### config.mk
export PLATFORM = ihp-sg13g2
export DESIGN_NAME = mult_seq_arb
export DESIGN_NICKNAME = d
export VERILOG_FILES = /design/src/rtl/mult_seq_pkg.sv /design/src/rtl/mult_seq_arb_rr_arbiter.sv /design/src/rtl/mult_seq_arb.sv
export SDC_FILE = /design/constraint.sdc
export NUM_CORES = 1
export LEC_CHECK = 0
export ABC_AREA = 1
export BUFFER_PORTS_ARGS = -buffer_cell sg13g2_buf_2
export CAP_MARGIN = 20
export CORE_AREA = 25 25 88 91
export DETAILED_ROUTE_END_ITERATION = 8
export DIE_AREA = 0 0 113 116
export PLACE_DENSITY = 0.69
export SYNTH_ARGS = -nofsm -noshare
export SYNTH_HDL_FRONTEND = slang
export SYNTH_SLANG_ARGS = --single-unit
### constraint.sdc
create_clock -name clk -period 1 [get_ports clk]
set_clock_uncertainty 0.1 [all_clocks]
set_input_delay 0.25 -clock clk [delete_from_list [all_inputs] [get_ports clk]]
set_output_delay 0.25 -clock clk [all_outputs]
set_load 0.02 [all_outputs]
### src/rtl/mult_seq_pkg.sv
// mult_seq_pkg: FSM state type and width/slice helpers for the shared sequential multiplier
package mult_seq_pkg;
    typedef enum logic [1:0] {IDLE, MUL, DONE} state_t;
    localparam int MIN_W = 1;
    function automatic int idx_w(input int n);
        return (n > 1) ? $clog2(n) : MIN_W;
    endfunction
    function automatic int op_base(input int r, input int k, input int nops, input int width);
        return (r * nops + k) * width;
    endfunction
endpackage

### src/rtl/mult_seq_arb_rr_arbiter.sv
// rr_arbiter: one-hot round-robin pick, searching upward from ptr with wrap
module rr_arbiter #(
    parameter int NREQ = 2,
    parameter int IDW  = 1
) (
    input  logic [NREQ-1:0] req,
    input  logic [IDW-1:0]  ptr,
    input  logic            en,
    output logic [NREQ-1:0] gnt,
    output logic [IDW-1:0]  idx
);
    logic found;
    always_comb begin
        idx = '0;
        found = 1'b0;
        for (int i = 0; i < NREQ; i++) begin
            if (en && !found && req[(int'(ptr) + i) % NREQ]) begin
                found = 1'b1;
                idx = IDW'((int'(ptr) + i) % NREQ);
            end
        end
        gnt = found ? (NREQ'(1) << idx) : '0;
    end
endmodule

### src/rtl/mult_seq_arb.sv
// mult_seq_arb: round-robin shared multiplier folding NOPS operands per request, one per clock.
// MULT_SEQ_EARLY_EXIT_EN: finish as soon as the running product reaches zero.
module mult_seq_arb
    import mult_seq_pkg::*;
#(
    parameter int WIDTH = 1,
    parameter int NOPS  = 5,
    parameter int NREQ  = 2,
    parameter int IDW   = 1
) (
    input  logic                       clk,
    input  logic                       rst,
    input  logic [NREQ-1:0]            req,
    input  logic [NREQ*NOPS*WIDTH-1:0] ops,
    output logic [NREQ-1:0]            gnt,
    output logic                       busy,
    output logic                       out_valid,
    output logic [WIDTH-1:0]           out_data,
    output logic [IDW-1:0]             out_id,
    input  logic                       out_ready
);
    localparam int IXW = idx_w(NOPS);
`ifdef MULT_SEQ_EARLY_EXIT_EN
    localparam bit EARLY = 1'b1;
`else
    localparam bit EARLY = 1'b0;
`endif
    state_t state;
    logic [WIDTH-1:0] op_reg [NOPS];
    logic [WIDTH-1:0] acc, prod, op0;
    logic [IXW-1:0] idx;
    logic [IDW-1:0] id, ptr, win;

    rr_arbiter #(.NREQ(NREQ), .IDW(IDW)) u_arb (
        .req(req),
        .ptr(ptr),
        .en(state == IDLE && !rst),
        .gnt(gnt),
        .idx(win)
    );

    assign op0 = ops[op_base(int'(win), 0, NOPS, WIDTH) +: WIDTH];
    assign prod = acc * op_reg[idx];
    assign out_data = acc;
    assign out_id = id;

    always_ff @(posedge clk) begin
        if (rst) begin
            state <= IDLE;
            busy <= 1'b0;
            out_valid <= 1'b0;
            acc <= '0;
            idx <= '0;
            id <= '0;
            ptr <= '0;
        end else begin
            case (state)
                IDLE: if (|gnt) begin
                    for (int k = 0; k < NOPS; k++)
                        op_reg[k] <= ops[op_base(int'(win), k, NOPS, WIDTH) +: WIDTH];
                    acc <= op0;
                    idx <= IXW'(1);
                    id <= win;
                    ptr <= (win == IDW'(NREQ - 1)) ? '0 : win + 1'b1;
                    busy <= 1'b1;
                    out_valid <= (NOPS == 1) || (EARLY && op0 == '0);
                    state <= ((NOPS == 1) || (EARLY && op0 == '0)) ? DONE : MUL;
                end
                MUL: begin
                    acc <= prod;
                    idx <= idx + 1'b1;
                    out_valid <= (idx == IXW'(NOPS - 1)) || (EARLY && prod == '0);
                    state <= ((idx == IXW'(NOPS - 1)) || (EARLY && prod == '0)) ? DONE : MUL;
                end
                DONE: if (out_ready) begin
                    out_valid <= 1'b0;
                    busy <= 1'b0;
                    state <= IDLE;
                end
                default: state <= IDLE;
            endcase
        end
    end
endmodule

* Yosys cells after proc, flatten, opt, wreduce, memory -nomap -nowiden
Memory sizes are Yosys's and may differ from the RTL's. A register that Yosys moved wholly into a read port is not among the register bits.
Cells that the tools add are included.
** Operators by class
- Shift operators :: 6
- Bitwise operators :: 1
- $lt $le $gt $ge :: 2
- Reduce and logical (&&, ||, !) cells :: 16
- Eq/ne operators :: 5
- $mul :: 2
- Mux-type cells :: 30
- Add/subtract/negate cells :: 7
** Operators by type and width (count)
- $shiftx A10 B32 Y1 :: 4
- $add A32 B3 Y32 const B :: 2
- $add A32 B2 Y32 const B :: 1
- $mux W1 :: 18
- $shiftx A10 B6 Y1 :: 1
- $mux W3 :: 3
- $mux W2 :: 4
- $pmux W2 S3 :: 1
- $pmux W3 S2 :: 1
- $reduce_and A2 Y1 :: 3
- $reduce_and A3 Y1 :: 2
- $add A4 B3 Y5 const B :: 1
- $logic_and A1 B1 Y1 :: 4
- $mul A1 B3 Y4 const B :: 1
- $pmux W1 S2 :: 2
- $reduce_bool A2 Y1 :: 2
- $add A3 B1 Y3 const B :: 1
- $eq A3 B3 Y1 const B :: 1
- $lt A2 B3 Y1 const B :: 1
- $pmux W1 S3 :: 1
- $reduce_bool A3 Y1 :: 1
- $add A1 B1 Y1 const B :: 2
- $eq A2 B1 Y1 const B :: 1
- $eq A2 B2 Y1 const B :: 1
- other kinds (9) :: 10
** Storage, ports and cells
- Register bits after elaboration :: 10
- Memories :: 1
- Input port bits :: 15
- RAM bits :: 5
- Word-level logic and storage cells :: 77
- Output and inout bits :: 6
** Memories
- op_reg :: depth 5, bits a word 1, read ports 1, clocked after Yosys merged registers in 1, write ports 5, RTL line mult_seq_arb.sv:29 : logic [WIDTH-1:0] op_reg [NOPS];

* Logic depth before layout (Yosys ltp)
Gate-level depths: netlist of run 1.
- Depth after elaboration :: 15
- Gate-level depth with buffers :: 8
- Gate-level depth less buffers :: 8

* Modules after synthesis
A second synthesis of run 1 with hierarchy kept.
** Second synthesis, totals
- Cell total of the unflattened synthesis :: 113
- Area, all modules :: 1696.4 um^2
** By module, submodules not included
- mult_seq_arb :: cells an instance 104, instances 1, area an instance 1609.3 um^2, seq. area each 881.8 um^2
- rr_arbiter :: cells an instance 9, instances 1, area an instance 87.1 um^2, seq. area each 0.0 um^2

* Worst setup path after synthesis of run 1
OpenSTA, ideal clock, no wires.
- Kind :: input to output
- Start point :: input req[1]
- End point :: output gnt[1]
- Required time :: 0.650 ns
- Slack :: -0.021 ns
- Buffers on the path :: 1
- Arrival :: 0.671 ns
- Stages :: 5
- Path through :: inv_1 > a21oi_1 > nand2_2 > inv_2 > buf_1
** Between the ends
- Cells in the longest elaborated chain, start to end :: 10
- Elaborated cells between the ends (all ways) :: 15
- Those cells by class :: 1 x shift; 10 x mux; 4 x reduce/logical
** Ends and longest elaborated chain
- start: declaration :: RTL line mult_seq_arb.sv:13 : input logic [NREQ-1:0] req,
- $mux W1 (implied by the code) (2 in series) :: RTL line mult_seq_arb_rr_arbiter.sv:17 : if (en && !found && req[(int'(ptr) + i) % NREQ]) begin
- $logic_and A1 B1 Y1 :: RTL line mult_seq_arb_rr_arbiter.sv:17
- $mux W1 :: RTL line mult_seq_arb_rr_arbiter.sv:17
- $logic_not A1 Y1 :: RTL line mult_seq_arb_rr_arbiter.sv:17
- $logic_and A1 B1 Y1 (2 in series) :: RTL line mult_seq_arb_rr_arbiter.sv:17
- $mux W1 * :: RTL line mult_seq_arb_rr_arbiter.sv:17
- named net u_arb.idx :: RTL line mult_seq_arb_rr_arbiter.sv:10 : output logic [IDW-1:0] idx
- $shl A1 B1 Y2 * :: RTL line mult_seq_arb_rr_arbiter.sv:22 : gnt = found ? (NREQ'(1) << idx) : '0;
- $mux W2 * :: RTL line mult_seq_arb_rr_arbiter.sv:22
- end: declaration :: RTL line mult_seq_arb.sv:15 : output logic [NREQ-1:0] gnt,
Mark *: on every way through the listed nets, which the timed path passes. The rest lies on a longest branch. The select of a mux whose other input is x is not followed.

* Worst setup path after layout of run 1
- Start point :: register state[1]
- End point :: output gnt[0]
** Between the ends
- Cells in the longest elaborated chain, start to end :: 10
- Elaborated cells between the ends (all ways) :: 12
- Those cells by class :: 1 x shift; 5 x mux; 6 x reduce/logical
** Ends and longest elaborated chain
- start: declaration :: RTL line mult_seq_arb.sv:28 : state_t state;
- start signal: assignment :: RTL line mult_seq_arb.sv:67 : state <= ((NOPS == 1) || (EARLY && op0 == '0)) ? DONE : MUL;
- start signal: assignment :: RTL line mult_seq_arb.sv:73 : state <= ((idx == IXW'(NOPS - 1)) || (EARLY && prod == '0)) ? DONE : MUL;
- $logic_not A2 Y1 * :: RTL line mult_seq_arb.sv:37 : .en(state == IDLE && !rst),
- $logic_and A1 B1 Y1 * :: RTL line mult_seq_arb.sv:37
- $logic_and A1 B1 Y1 :: RTL line mult_seq_arb_rr_arbiter.sv:17
- $mux W1 :: RTL line mult_seq_arb_rr_arbiter.sv:17
- $logic_not A1 Y1 :: RTL line mult_seq_arb_rr_arbiter.sv:17
- $logic_and A1 B1 Y1 (2 in series) :: RTL line mult_seq_arb_rr_arbiter.sv:17
- $mux W1 :: RTL line mult_seq_arb_rr_arbiter.sv:17
- $shl A1 B1 Y2 :: RTL line mult_seq_arb_rr_arbiter.sv:22
- $mux W2 * :: RTL line mult_seq_arb_rr_arbiter.sv:22
Every way passes the cells marked *; elsewhere a longest branch is shown, timed or not.

==> results of run 1 <==
## layout by cell type (no fill, tap or decap), drive strengths merged
cell type	instances
buf	53
inv	21
nand2	21
tiehi	18
dfrbpq	18
nor2	11
a21oi	11
o21ai	6
nand3	6
nor3	4
a22oi	4
nand3b	2
nand4	1
a21o	1
nor4	1
nor2b	1
## report_power, final
| part | switching (mW) | internal [mW] |
|---|---|---|
| Sequential | 0.0289 | 1.05 |
| Clock | 0.164 | 0.105 |
| Combinational | 0.128 | 0.110 |
## worst paths after layout
path	startpoint	end	slack (ps)	cells after the start
worst min register to register	idx[2]$_SDFFE_PP0P_	idx[2]$_SDFFE_PP0P_	200	1
worst max-delay path	state[1]$_SDFFE_PP0P_	gnt[0]	-170	6
worst max register to register	state[1]$_SDFFE_PP0P_	op_reg[0]$_DFFE_PP_	-110	10
worst min-delay path	ops[8]	op_reg[3]$_DFFE_PP_	120	3
## logic make-up after synthesis
kind of cell           Yosys count  synth area share
and+or+nand+nor                 47             0.243
AOI/OAI and AO/OA               22             0.127
buffers and inverters           21            0.0950
DFF                             18             0.531
other                            1           0.00437
## worst reg2reg max path: cells and delay by family (launching register included)
| kind | cells | stage delay, ps |
|---|---|---|
| buffers and inverters | 4 | 280 |
| AOI/OAI and AO/OA | 2 | 160 |
| and+or+nand+nor | 4 | 240 |
| DFF | 1 | 190 |
## per-layer routing
layer   part of all wire  up-vias  routed length (µm)  track usage
Metal5                 0        -                   0            0
Metal4             0.038        0                 138      0.00176
Metal3              0.37       26                1380       0.0538
Metal2              0.59      395                2160        0.112
Metal1                 -      488                   -            -
## area by class of cell
| class | instances | area, µm² |
|---|---|---|
| Tie cell | 18 | 131 |
| Multi-Input combinational cell | 69 | 699 |
| Clock inverter | 2 | 10.9 |
| Fill cell | 221 | 1640 |
| Sequential cell | 18 | 885 |
| Clock buffer | 5 | 45.4 |
| Timing Repair Buffer | 48 | 468 |
| Inverter | 19 | 127 |
## through the flow
stage,power [mW],hold slack (ps),cell area [µm²],util,setup WS (ps)
global placement,1.27,183,2050,0.511,-111
finish,1.58,125,2370,0.590,-169
global route,1.66,108,2370,0.590,-239
CTS,1.57,120,2320,0.577,-182
floorplan,1.20,165,1790,-,0.579
detailed placement,1.27,182,2050,0.511,-146
## timing repair
item,CTS,global route
gates resized for setup,8,24
hold buffers,0,0
cloned,0,0
endpoints found under the setup margin,5,20
setup buffers,21,5
pin swaps,3,8
==> results.tsv, run 1 <==
stage	metric	value	unit
setup_path	critical path peak fanout	3	
setup_path	CP peak stage delay	190	ps
timing	Final Max Slew Viols	0	
timing	final setup violation count	13	
synthesis	Mapped Area	0.00166	mm²
outcome	failing checks	setup timing	
route	Routed Antenna Nets	0	
route	# DRC	0	
timing	Max Freq	856	MHz
clock_tree	root buffer cell	buf_2	
floorplanning	initial core utilization	0.414	
timing	max-fanout violation count	0	
timing	Final TNS setup	-930	ps
pwr	Peak VDD IR	0.00633	V
floorplanning	die area	0.0131	mm²
min_path	Tightest Hold Check Type	in2reg	
clock_tree	CTS clk-pin slew, worst paths	60	ps
pwr	static leakage	116	nW
floorplanning	DIE WIDTH	113	µm
cells_and_area	area grow syn2layout	42.4	%
setup_path	Data required, critical path	650	ps
timing	Worst-Margin Slew	181	ps
route	first drt pass iteration count	4	
synthesis	post-synth top area share	0.531	
floorplanning	tap cells	0	
outcome	status	finished with violations	
synthesis	Netlist cell types	23	
timing	setup ws final	-169	ps
global_routing	vias in the first global route	945	
clock_tree	H-tree Lvls	2	
clock_tree	TritonCTS buffer count	5	
run	Max-Cap Viols	0	
setup_path	Worst setup EP type	output pin	
synthesis	sequential element share of the synthesized area	0.531	
floorplanning	Vert. Die Dim	116	µm
setup_path	Startpoint Class	flip-flop	
synthesis	Yosys warning count	4	
synthesis	count leader, synth	nand2_1	
synthesis	cells after synthesis	109	
route	DR iter-0 viols	66	
floorplanning	area of the core	0.00401	mm²
place	Final HPWL DP	2640	µm
synthesis	Synth area leaders	dfrbpq_1 53%, nand2_1 8.3%, a21oi_1 6.0%, inv_1 4.6%, nor2_1 3.5%	
cells_and_area	non-filler cells in the finished layout	179	
synthesis	Synth Area per Inst	15.2	µm²
route	post-DR vias/cell	5.08	
global_routing	Overall Global Routing Usage	0.0403	
cells_and_area	# nets final	194	
timing	Rel. slew slack	0.928	
timing	Final period util	1.17	
clock_tree	clk sinks	18	
timing	Final Hold Vio Count	0	
global_routing	Remaining Overflow, GRT	0	
route	routed vias	909	
route	final WL	3670	µm
synthesis	Commonest cells post-synth	19 x nand2_1, 18 x dfrbpq_1, 14 x inv_1, 11 x a21oi_1, 8 x nor2_1	
timing	Tmin final	1170	ps
setup_path	worst path bufs/invs	3	
clock_tree	Max Buffers Root-to-Sink	2	
pwr	Pwr Density	669	mW/mm²
global_routing	antenna violations before repair	0	
setup_path	critical path's top delay family	simple AND/OR/NAND/NOR gates	
clock_tree	Clock Latency Late Sink	200	ps
clock_tree	CTS tree	done	
setup_path	Worst Path Arrival	820	ps
synthesis	Main synth FF type	dfrbpq_1	
synthesis	synthesized flop and latch total	18	
setup_path	slowest stage cell, crit path	dfrbpq_2	
place	port bufs	20	
setup_path	crit path cell chain	inv_2, nand2_2, nor3_2, inv_4, nor2_2, buf_8	
place	Final Wtd Congestion	0.509	
setup_path	WS Path Type	reg2out	
cells_and_area	fraction of layout instances using a drive strength above 1	0.358	
global_routing	first-pass GRT wire length	5720	µm
route	Avg WL per Cell	20.5	µm
place	placed cells	159	
floorplanning	IO Count	21	
global_routing	largest net degree at the start of global routing	8	
cells_and_area	antenna fix cells	0	
floorplanning	row cnt	17	
synthesis	cell taking the most area after synthesis	dfrbpq_1	
timing	RSZ-0062 raised after global routing	true	
Power figures use the tool's default switching activity.
==> run 2: changes to the inputs <==
- clock period: 1 -> 1.1 ns (I/O delays scaled with it)
==> run 2 against run 1 <==
- the run still ends with setup timing unresolved
- hold slack better by 29 ps
- setup slack better by 44 ps
- routed wire length is 1.4% lower
- sequential share of layout area is 0.45 points lower
- die area stayed put
- critical path type unchanged
- clock power is 6% lower
- core utilization is 0.72 points higher
==> results.tsv, run 2 (same netlist as run 1, synthesis figures left out) <==
stage	metric	value	unit
place	placed cells	160	
timing	Final Max Slew Viols	0	
global_routing	Remaining Overflow, GRT	0	
cells_and_area	# nets final	197	
cells_and_area	cell area after layout	0.00240	mm²
place	Final Wtd Congestion	0.516	
setup_path	Worst Path Arrival	850	ps
route	Metal3 wire len	1350	µm
timing	Final Hold Vio Count	0	
floorplanning	Vert. Die Dim	116	µm
route	first drt pass iteration count	4	
setup_path	R2R cell count	10	
setup_path	worst path bufs/invs	3	
route	Metal2 WL	2190	µm
setup_path	R2R setup slack	-50	ps
timing	WHS	154	ps
timing	Final period util	1.11	
place	Placed Area	0.00208	mm²
clock_tree	Clock Latency Late Sink	200	ps
route	DR iter-0 viols	68	
floorplanning	initial core utilization	0.414	
global_routing	Overall Global Routing Usage	0.0419	
global_routing	first-pass GRT wire length	5750	µm
timing	Final TNS setup	-386	ps
route	routed vias	907	
clock_tree	root buffer cell	buf_2	
clock_tree	Hold Buf Count CTS	0	
timing	Max Freq	817	MHz
clock_tree	H-tree Lvls	2	
clock_tree	clk sinks	18	
clock_tree	CTS clk-pin slew, worst paths	60	ps
outcome	failing checks	setup timing	
cells_and_area	most common cell after layout, fill and taps aside	buf_2	
setup_path	Top cell by count, worst path	inv_4	
timing	setup ws final	-124	ps
setup_path	Startpoint Class	flip-flop	
place	Final HPWL DP	2630	µm
route	post-DR vias/cell	4.98	
setup_path	RR Endpoint	op_reg[4]$_DFFE_PP_	
cells_and_area	antenna fix cells	0	
setup_path	crit path cell chain	inv_4, nand2_2, nor3_2, inv_4, nor2_2, buf_8	
timing	Worst-Margin Slew	244	ps
min_path	Tightest Hold Check Type	in2reg	
setup_path	WS Path Type	reg2out	
floorplanning	tap cells	0	
cells_and_area	fillcell total	228	
route	Routed Antenna Nets	0	
global_routing	vias in the first global route	945	
floorplanning	IO Count	21	
timing	Rel. slew slack	0.903	
timing	RSZ-0062 raised after global routing	true	
cells_and_area	fraction of layout instances using a drive strength above 1	0.297	
outcome	status	finished with violations	
clock_tree	TritonCTS buffer count	5	
global_routing	largest net degree at the start of global routing	7	
pwr	Pwr Density	607	mW/mm²
setup_path	critical path peak fanout	3	
floorplanning	row cnt	17	
timing	Tmin final	1220	ps
route	final WL	3620	µm
floorplanning	area of the core	0.00401	mm²
setup_path	R2R Path Start	state[1]$_SDFFE_PP0P_	
min_path	WHS Endpoint	op_reg[2]$_DFFE_PP_	
route	Avg WL per Cell	19.9	µm
floorplanning	die area	0.0131	mm²
clock_tree	CTS tree	done	
min_path	Worst Hold Depth	3	
place	port bufs	20	
setup_path	slowest stage cell, crit path	dfrbpq_2	
global_routing	antenna violations before repair	0	
pwr	Peak VDD IR	0.00464	V
cells_and_area	leading cell types in the layout, fill and taps excluded	26 x buf_2, 22 x buf_1, 18 x nand2_1, 18 x tiehi	
timing	max-fanout violation count	0	
route	# DRC	0	
cells_and_area	Finished Core Util	0.597	
clock_tree	Max Buffers Root-to-Sink	2	
min_path	HP Start	ops[7]	
cells_and_area	area grow syn2layout	44.1	%
setup_path	CP peak stage delay	210	ps
run	Max-Cap Viols	0	
cells_and_area	non-filler cells in the finished layout	182	
pwr	static leakage	114	nW
floorplanning	DIE WIDTH	113	µm
setup_path	critical path's top delay family	simple AND/OR/NAND/NOR gates	
setup_path	Data required, critical path	720	ps
setup_path	Worst setup EP type	output pin	
timing	final setup violation count	9	
route	Metal4 WL post-DR	78	µm
[run 2: how the worst max path moves through the flow]
| stage | end | startpoint | cells past startpoint |
|---|---|---|---|
| after detailed placement | op_reg[4]$_DFFE_PP_ | rst | 9 |
| final | gnt[0] | state[1]$_SDFFE_PP0P_ | 6 |
| after global placement | gnt[0] | rst | 7 |
| after floorplan | gnt[1] | req[1] | 5 |
| after global routing | gnt[0] | state[1]$_SDFFE_PP0P_ | 6 |
| after CTS | gnt[0] | state[1]$_SDFFE_PP0P_ | 6 |
[run 2: area by class of cell]
type | instances | area [µm²] | area share
sequential | 18 | 885 | 0.370
multi-input combinational | 69 | 653 | 0.273
timing repair buffer | 51 | 539 | 0.225
inverter | 19 | 131 | 0.0545
tie | 18 | 131 | 0.0545
clock buffer | 5 | 45.4 | 0.0189
clock inverter | 2 | 10.9 | 0.00455
[run 2: worst register-to-register path: cells and delay by family (launching register included)]
kind	cells	stage delay [ps]
buffers and inverters	6	390
flip-flops	1	210
AND/OR/NAND/NOR	2	200
AO/OA/AOI/OAI	2	120
[run 2: where the power goes]
| part | switching, mW | internal, mW |
|---|---|---|
| combinational | 0.114 | 0.111 |
| clock | 0.157 | 0.0960 |
| sequential | 0.0242 | 0.950 |
[run 2: stage by stage]
stage / setup slack [ps] / power (mW)
floorplan: 28.7 / 1.09
global placement: -67.4 / 1.16
detailed placement: -111 / 1.17
CTS: -130 / 1.43
global route: -207 / 1.53
finish: -124 / 1.45
[run 2: timing repair]
action                     CTS  global route
setup buffers               17             3
resized for setup            8            16
pin swaps                    4             8
setup endpoints to repair    2            14
[run 2: routing by layer]
metal | up-vias | share of wire | track usage
Metal1 | 498 | - | -
Metal2 | 392 | 0.61 | 0.114
Metal3 | 17 | 0.37 | 0.0594
Metal4 | 0 | 0.022 | 0
Metal5 | - | 0 | 0
==> run 3: changes to the inputs <==
- clock period: 1.1 -> 1.2 ns (I/O delays scaled with it)
==> run 3 against run 2 <==
- die area stayed put
- clock power fell by 11%
- the run still ends with setup timing unresolved
- flip-flop and latch count stayed put
- routed wire length decreased by 5.8%
- global-route usage down 0.46 points
==> results.tsv, run 3 (same netlist as run 1, synthesis figures left out) <==
stage	metric	value	unit
outcome	failing checks	setup timing	
setup_path	Worst Path Arrival	830	ps
global_routing	busiest layer in global routing	Metal2	
cells_and_area	leading cell types in the layout, fill and taps excluded	25 x buf_1, 24 x buf_2, 19 x nand2_1	
route	# DRC	0	
place	Placed Area	0.00207	mm²
pwr	clock power share	0.173	
pwr	internal power	1.04	mW
setup_path	Data required, critical path	800	ps
timing	final setup violation count	2	
place	dpl ws	-29.1	ps
timing	RSZ-0062 raised after global routing	true	
clock_tree	clk sinks	18	
cells_and_area	most common cell after layout, fill and taps aside	buf_1	
cells_and_area	fraction of layout instances using a drive strength above 1	0.235	
clock_tree	Clock Latency Late Sink	200	ps
global_routing	first-pass GRT wire length	5210	µm
timing	Max Freq	811	MHz
cells_and_area	Finished Core Util	0.562	
route	routed vias	896	
route	post-DR vias/cell	5.01	
global_routing	Overall Global Routing Usage	0.0373	
floorplanning	IO Count	21	
run	Max-Cap Viols	0	
clock_tree	CTS clk-pin slew, worst paths	60	ps
floorplanning	area of the core	0.00401	mm²
timing	Final TNS setup	-64.0	ps
floorplanning	DIE WIDTH	113	µm
global_routing	Metal3 GRT Util	0.0543	
floorplanning	die area	0.0131	mm²
route	Avg WL per Cell	19.0	µm
clock_tree	TritonCTS buffer count	5	
pwr	Peak VDD IR	0.00916	V
route	first drt pass iteration count	4	
timing	Tmin final	1230	ps
pwr	sequential share of power	0.689	
cells_and_area	non-filler cells in the finished layout	179	
pwr	Pwr Density	574	mW/mm²
global_routing	antenna violations before repair	0	
cells_and_area	cell area after layout	0.00226	mm²
pwr	switching share of power	0.195	
clock_tree	root buffer cell	buf_2	
pwr	Overall Power	1.29	mW
timing	Final Hold Vio Count	0	
place	placed cells	160	
setup_path	Startpoint Class	input port	
setup_path	WS Path Type	in2out	
pwr	NetSw	0.253	mW
clock_tree	Hold Buf Count CTS	0	
global_routing	routing usage on Metal4	0	
timing	WHS	178	ps
outcome	status	finished with violations	
timing	Final period util	1.03	
timing	setup ws final	-32.8	ps
min_path	Tightest Hold Check Type	in2reg	
route	final WL	3410	µm
floorplanning	row cnt	17	
timing	Rel. slew slack	0.893	
floorplanning	initial core utilization	0.414	
setup_path	R2R setup slack	10	ps
timing	Worst-Margin Slew	268	ps
global_routing	vias in the first global route	836	
setup_path	critical path peak fanout	4	
place	Final HPWL DP	2600	µm
floorplanning	Vert. Die Dim	116	µm
clock_tree	Max Buffers Root-to-Sink	2	
clock_tree	H-tree Lvls	2	
global_routing	Remaining Overflow, GRT	0	
cells_and_area	# nets final	194	
clock_tree	CTS tree	done	
timing	max-fanout violation count	0	
global_routing	Metal2 Resource Use GR	0.0992	
route	Routed Antenna Nets	0	
place	port bufs	20	
route	DR iter-0 viols	62	
floorplanning	tap cells	0	
pwr	static leakage	117	nW
cells_and_area	antenna fix cells	0	
cells_and_area	area grow syn2layout	35.7	%
global_routing	largest net degree at the start of global routing	9	
pwr	Comb pwr share	0.138	
place	Final Wtd Congestion	0.509	
timing	Final Max Slew Viols	0	
setup_path	Worst setup EP type	output pin	
[run 3: power groups by stage]
stage	logic [mW]	clock network (mW)	registers, mW
floorplan	0.0920	0	0.906
global placement	0.156	0	0.904
detailed placement	0.160	0	0.905
CTS	0.174	0.233	0.892
global route	0.200	0.264	0.895
finish	0.178	0.224	0.892
[run 3: layer usage]
layer   vias up  wire [µm]
Metal1      489          -
Metal2      381       1910
Metal3       26       1360
Metal4        0        138
Metal5        -          0
[run 3: final timing paths]
check / end / startpoint / cells after the start
worst max-delay path: gnt[1] / rst / 8
worst min register to register: flip-flop / idx[2]$_SDFFE_PP0P_ / 1
worst max register to register: ptr$_SDFFE_PP0P_ / state[1]$_SDFFE_PP0P_ / 12
worst min-delay path: op_reg[3]$_DFFE_PP_ / ops[8] / 3
[run 3: cell type report]
class / count / area, µm²
inverters: 19 / 131
fillers: 250 / 1750
clock buffers: 5 / 45.4
repair buffers: 48 / 430
multi-input cells: 69 / 624
clock inverters: 2 / 10.9
tie cells: 18 / 131
flip-flops and latches: 18 / 884
[run 3: worst max-delay path, stage by stage]
cell and delay [ps]:
buf_2 100, inv_8 30, nand2_2 60, buf_1 80, nor2_2 50, nand2_2 80
inv_2 50, buf_8 80
[run 3: repair_timing]
| item | 4_1_cts | 5_1_grt |
|---|---|---|
| resized for setup | 5 | 2 |
| pin swaps | 2 | 3 |
| setup buffers | 9 | 4 |
| setup endpoints to repair | 2 | 4 |
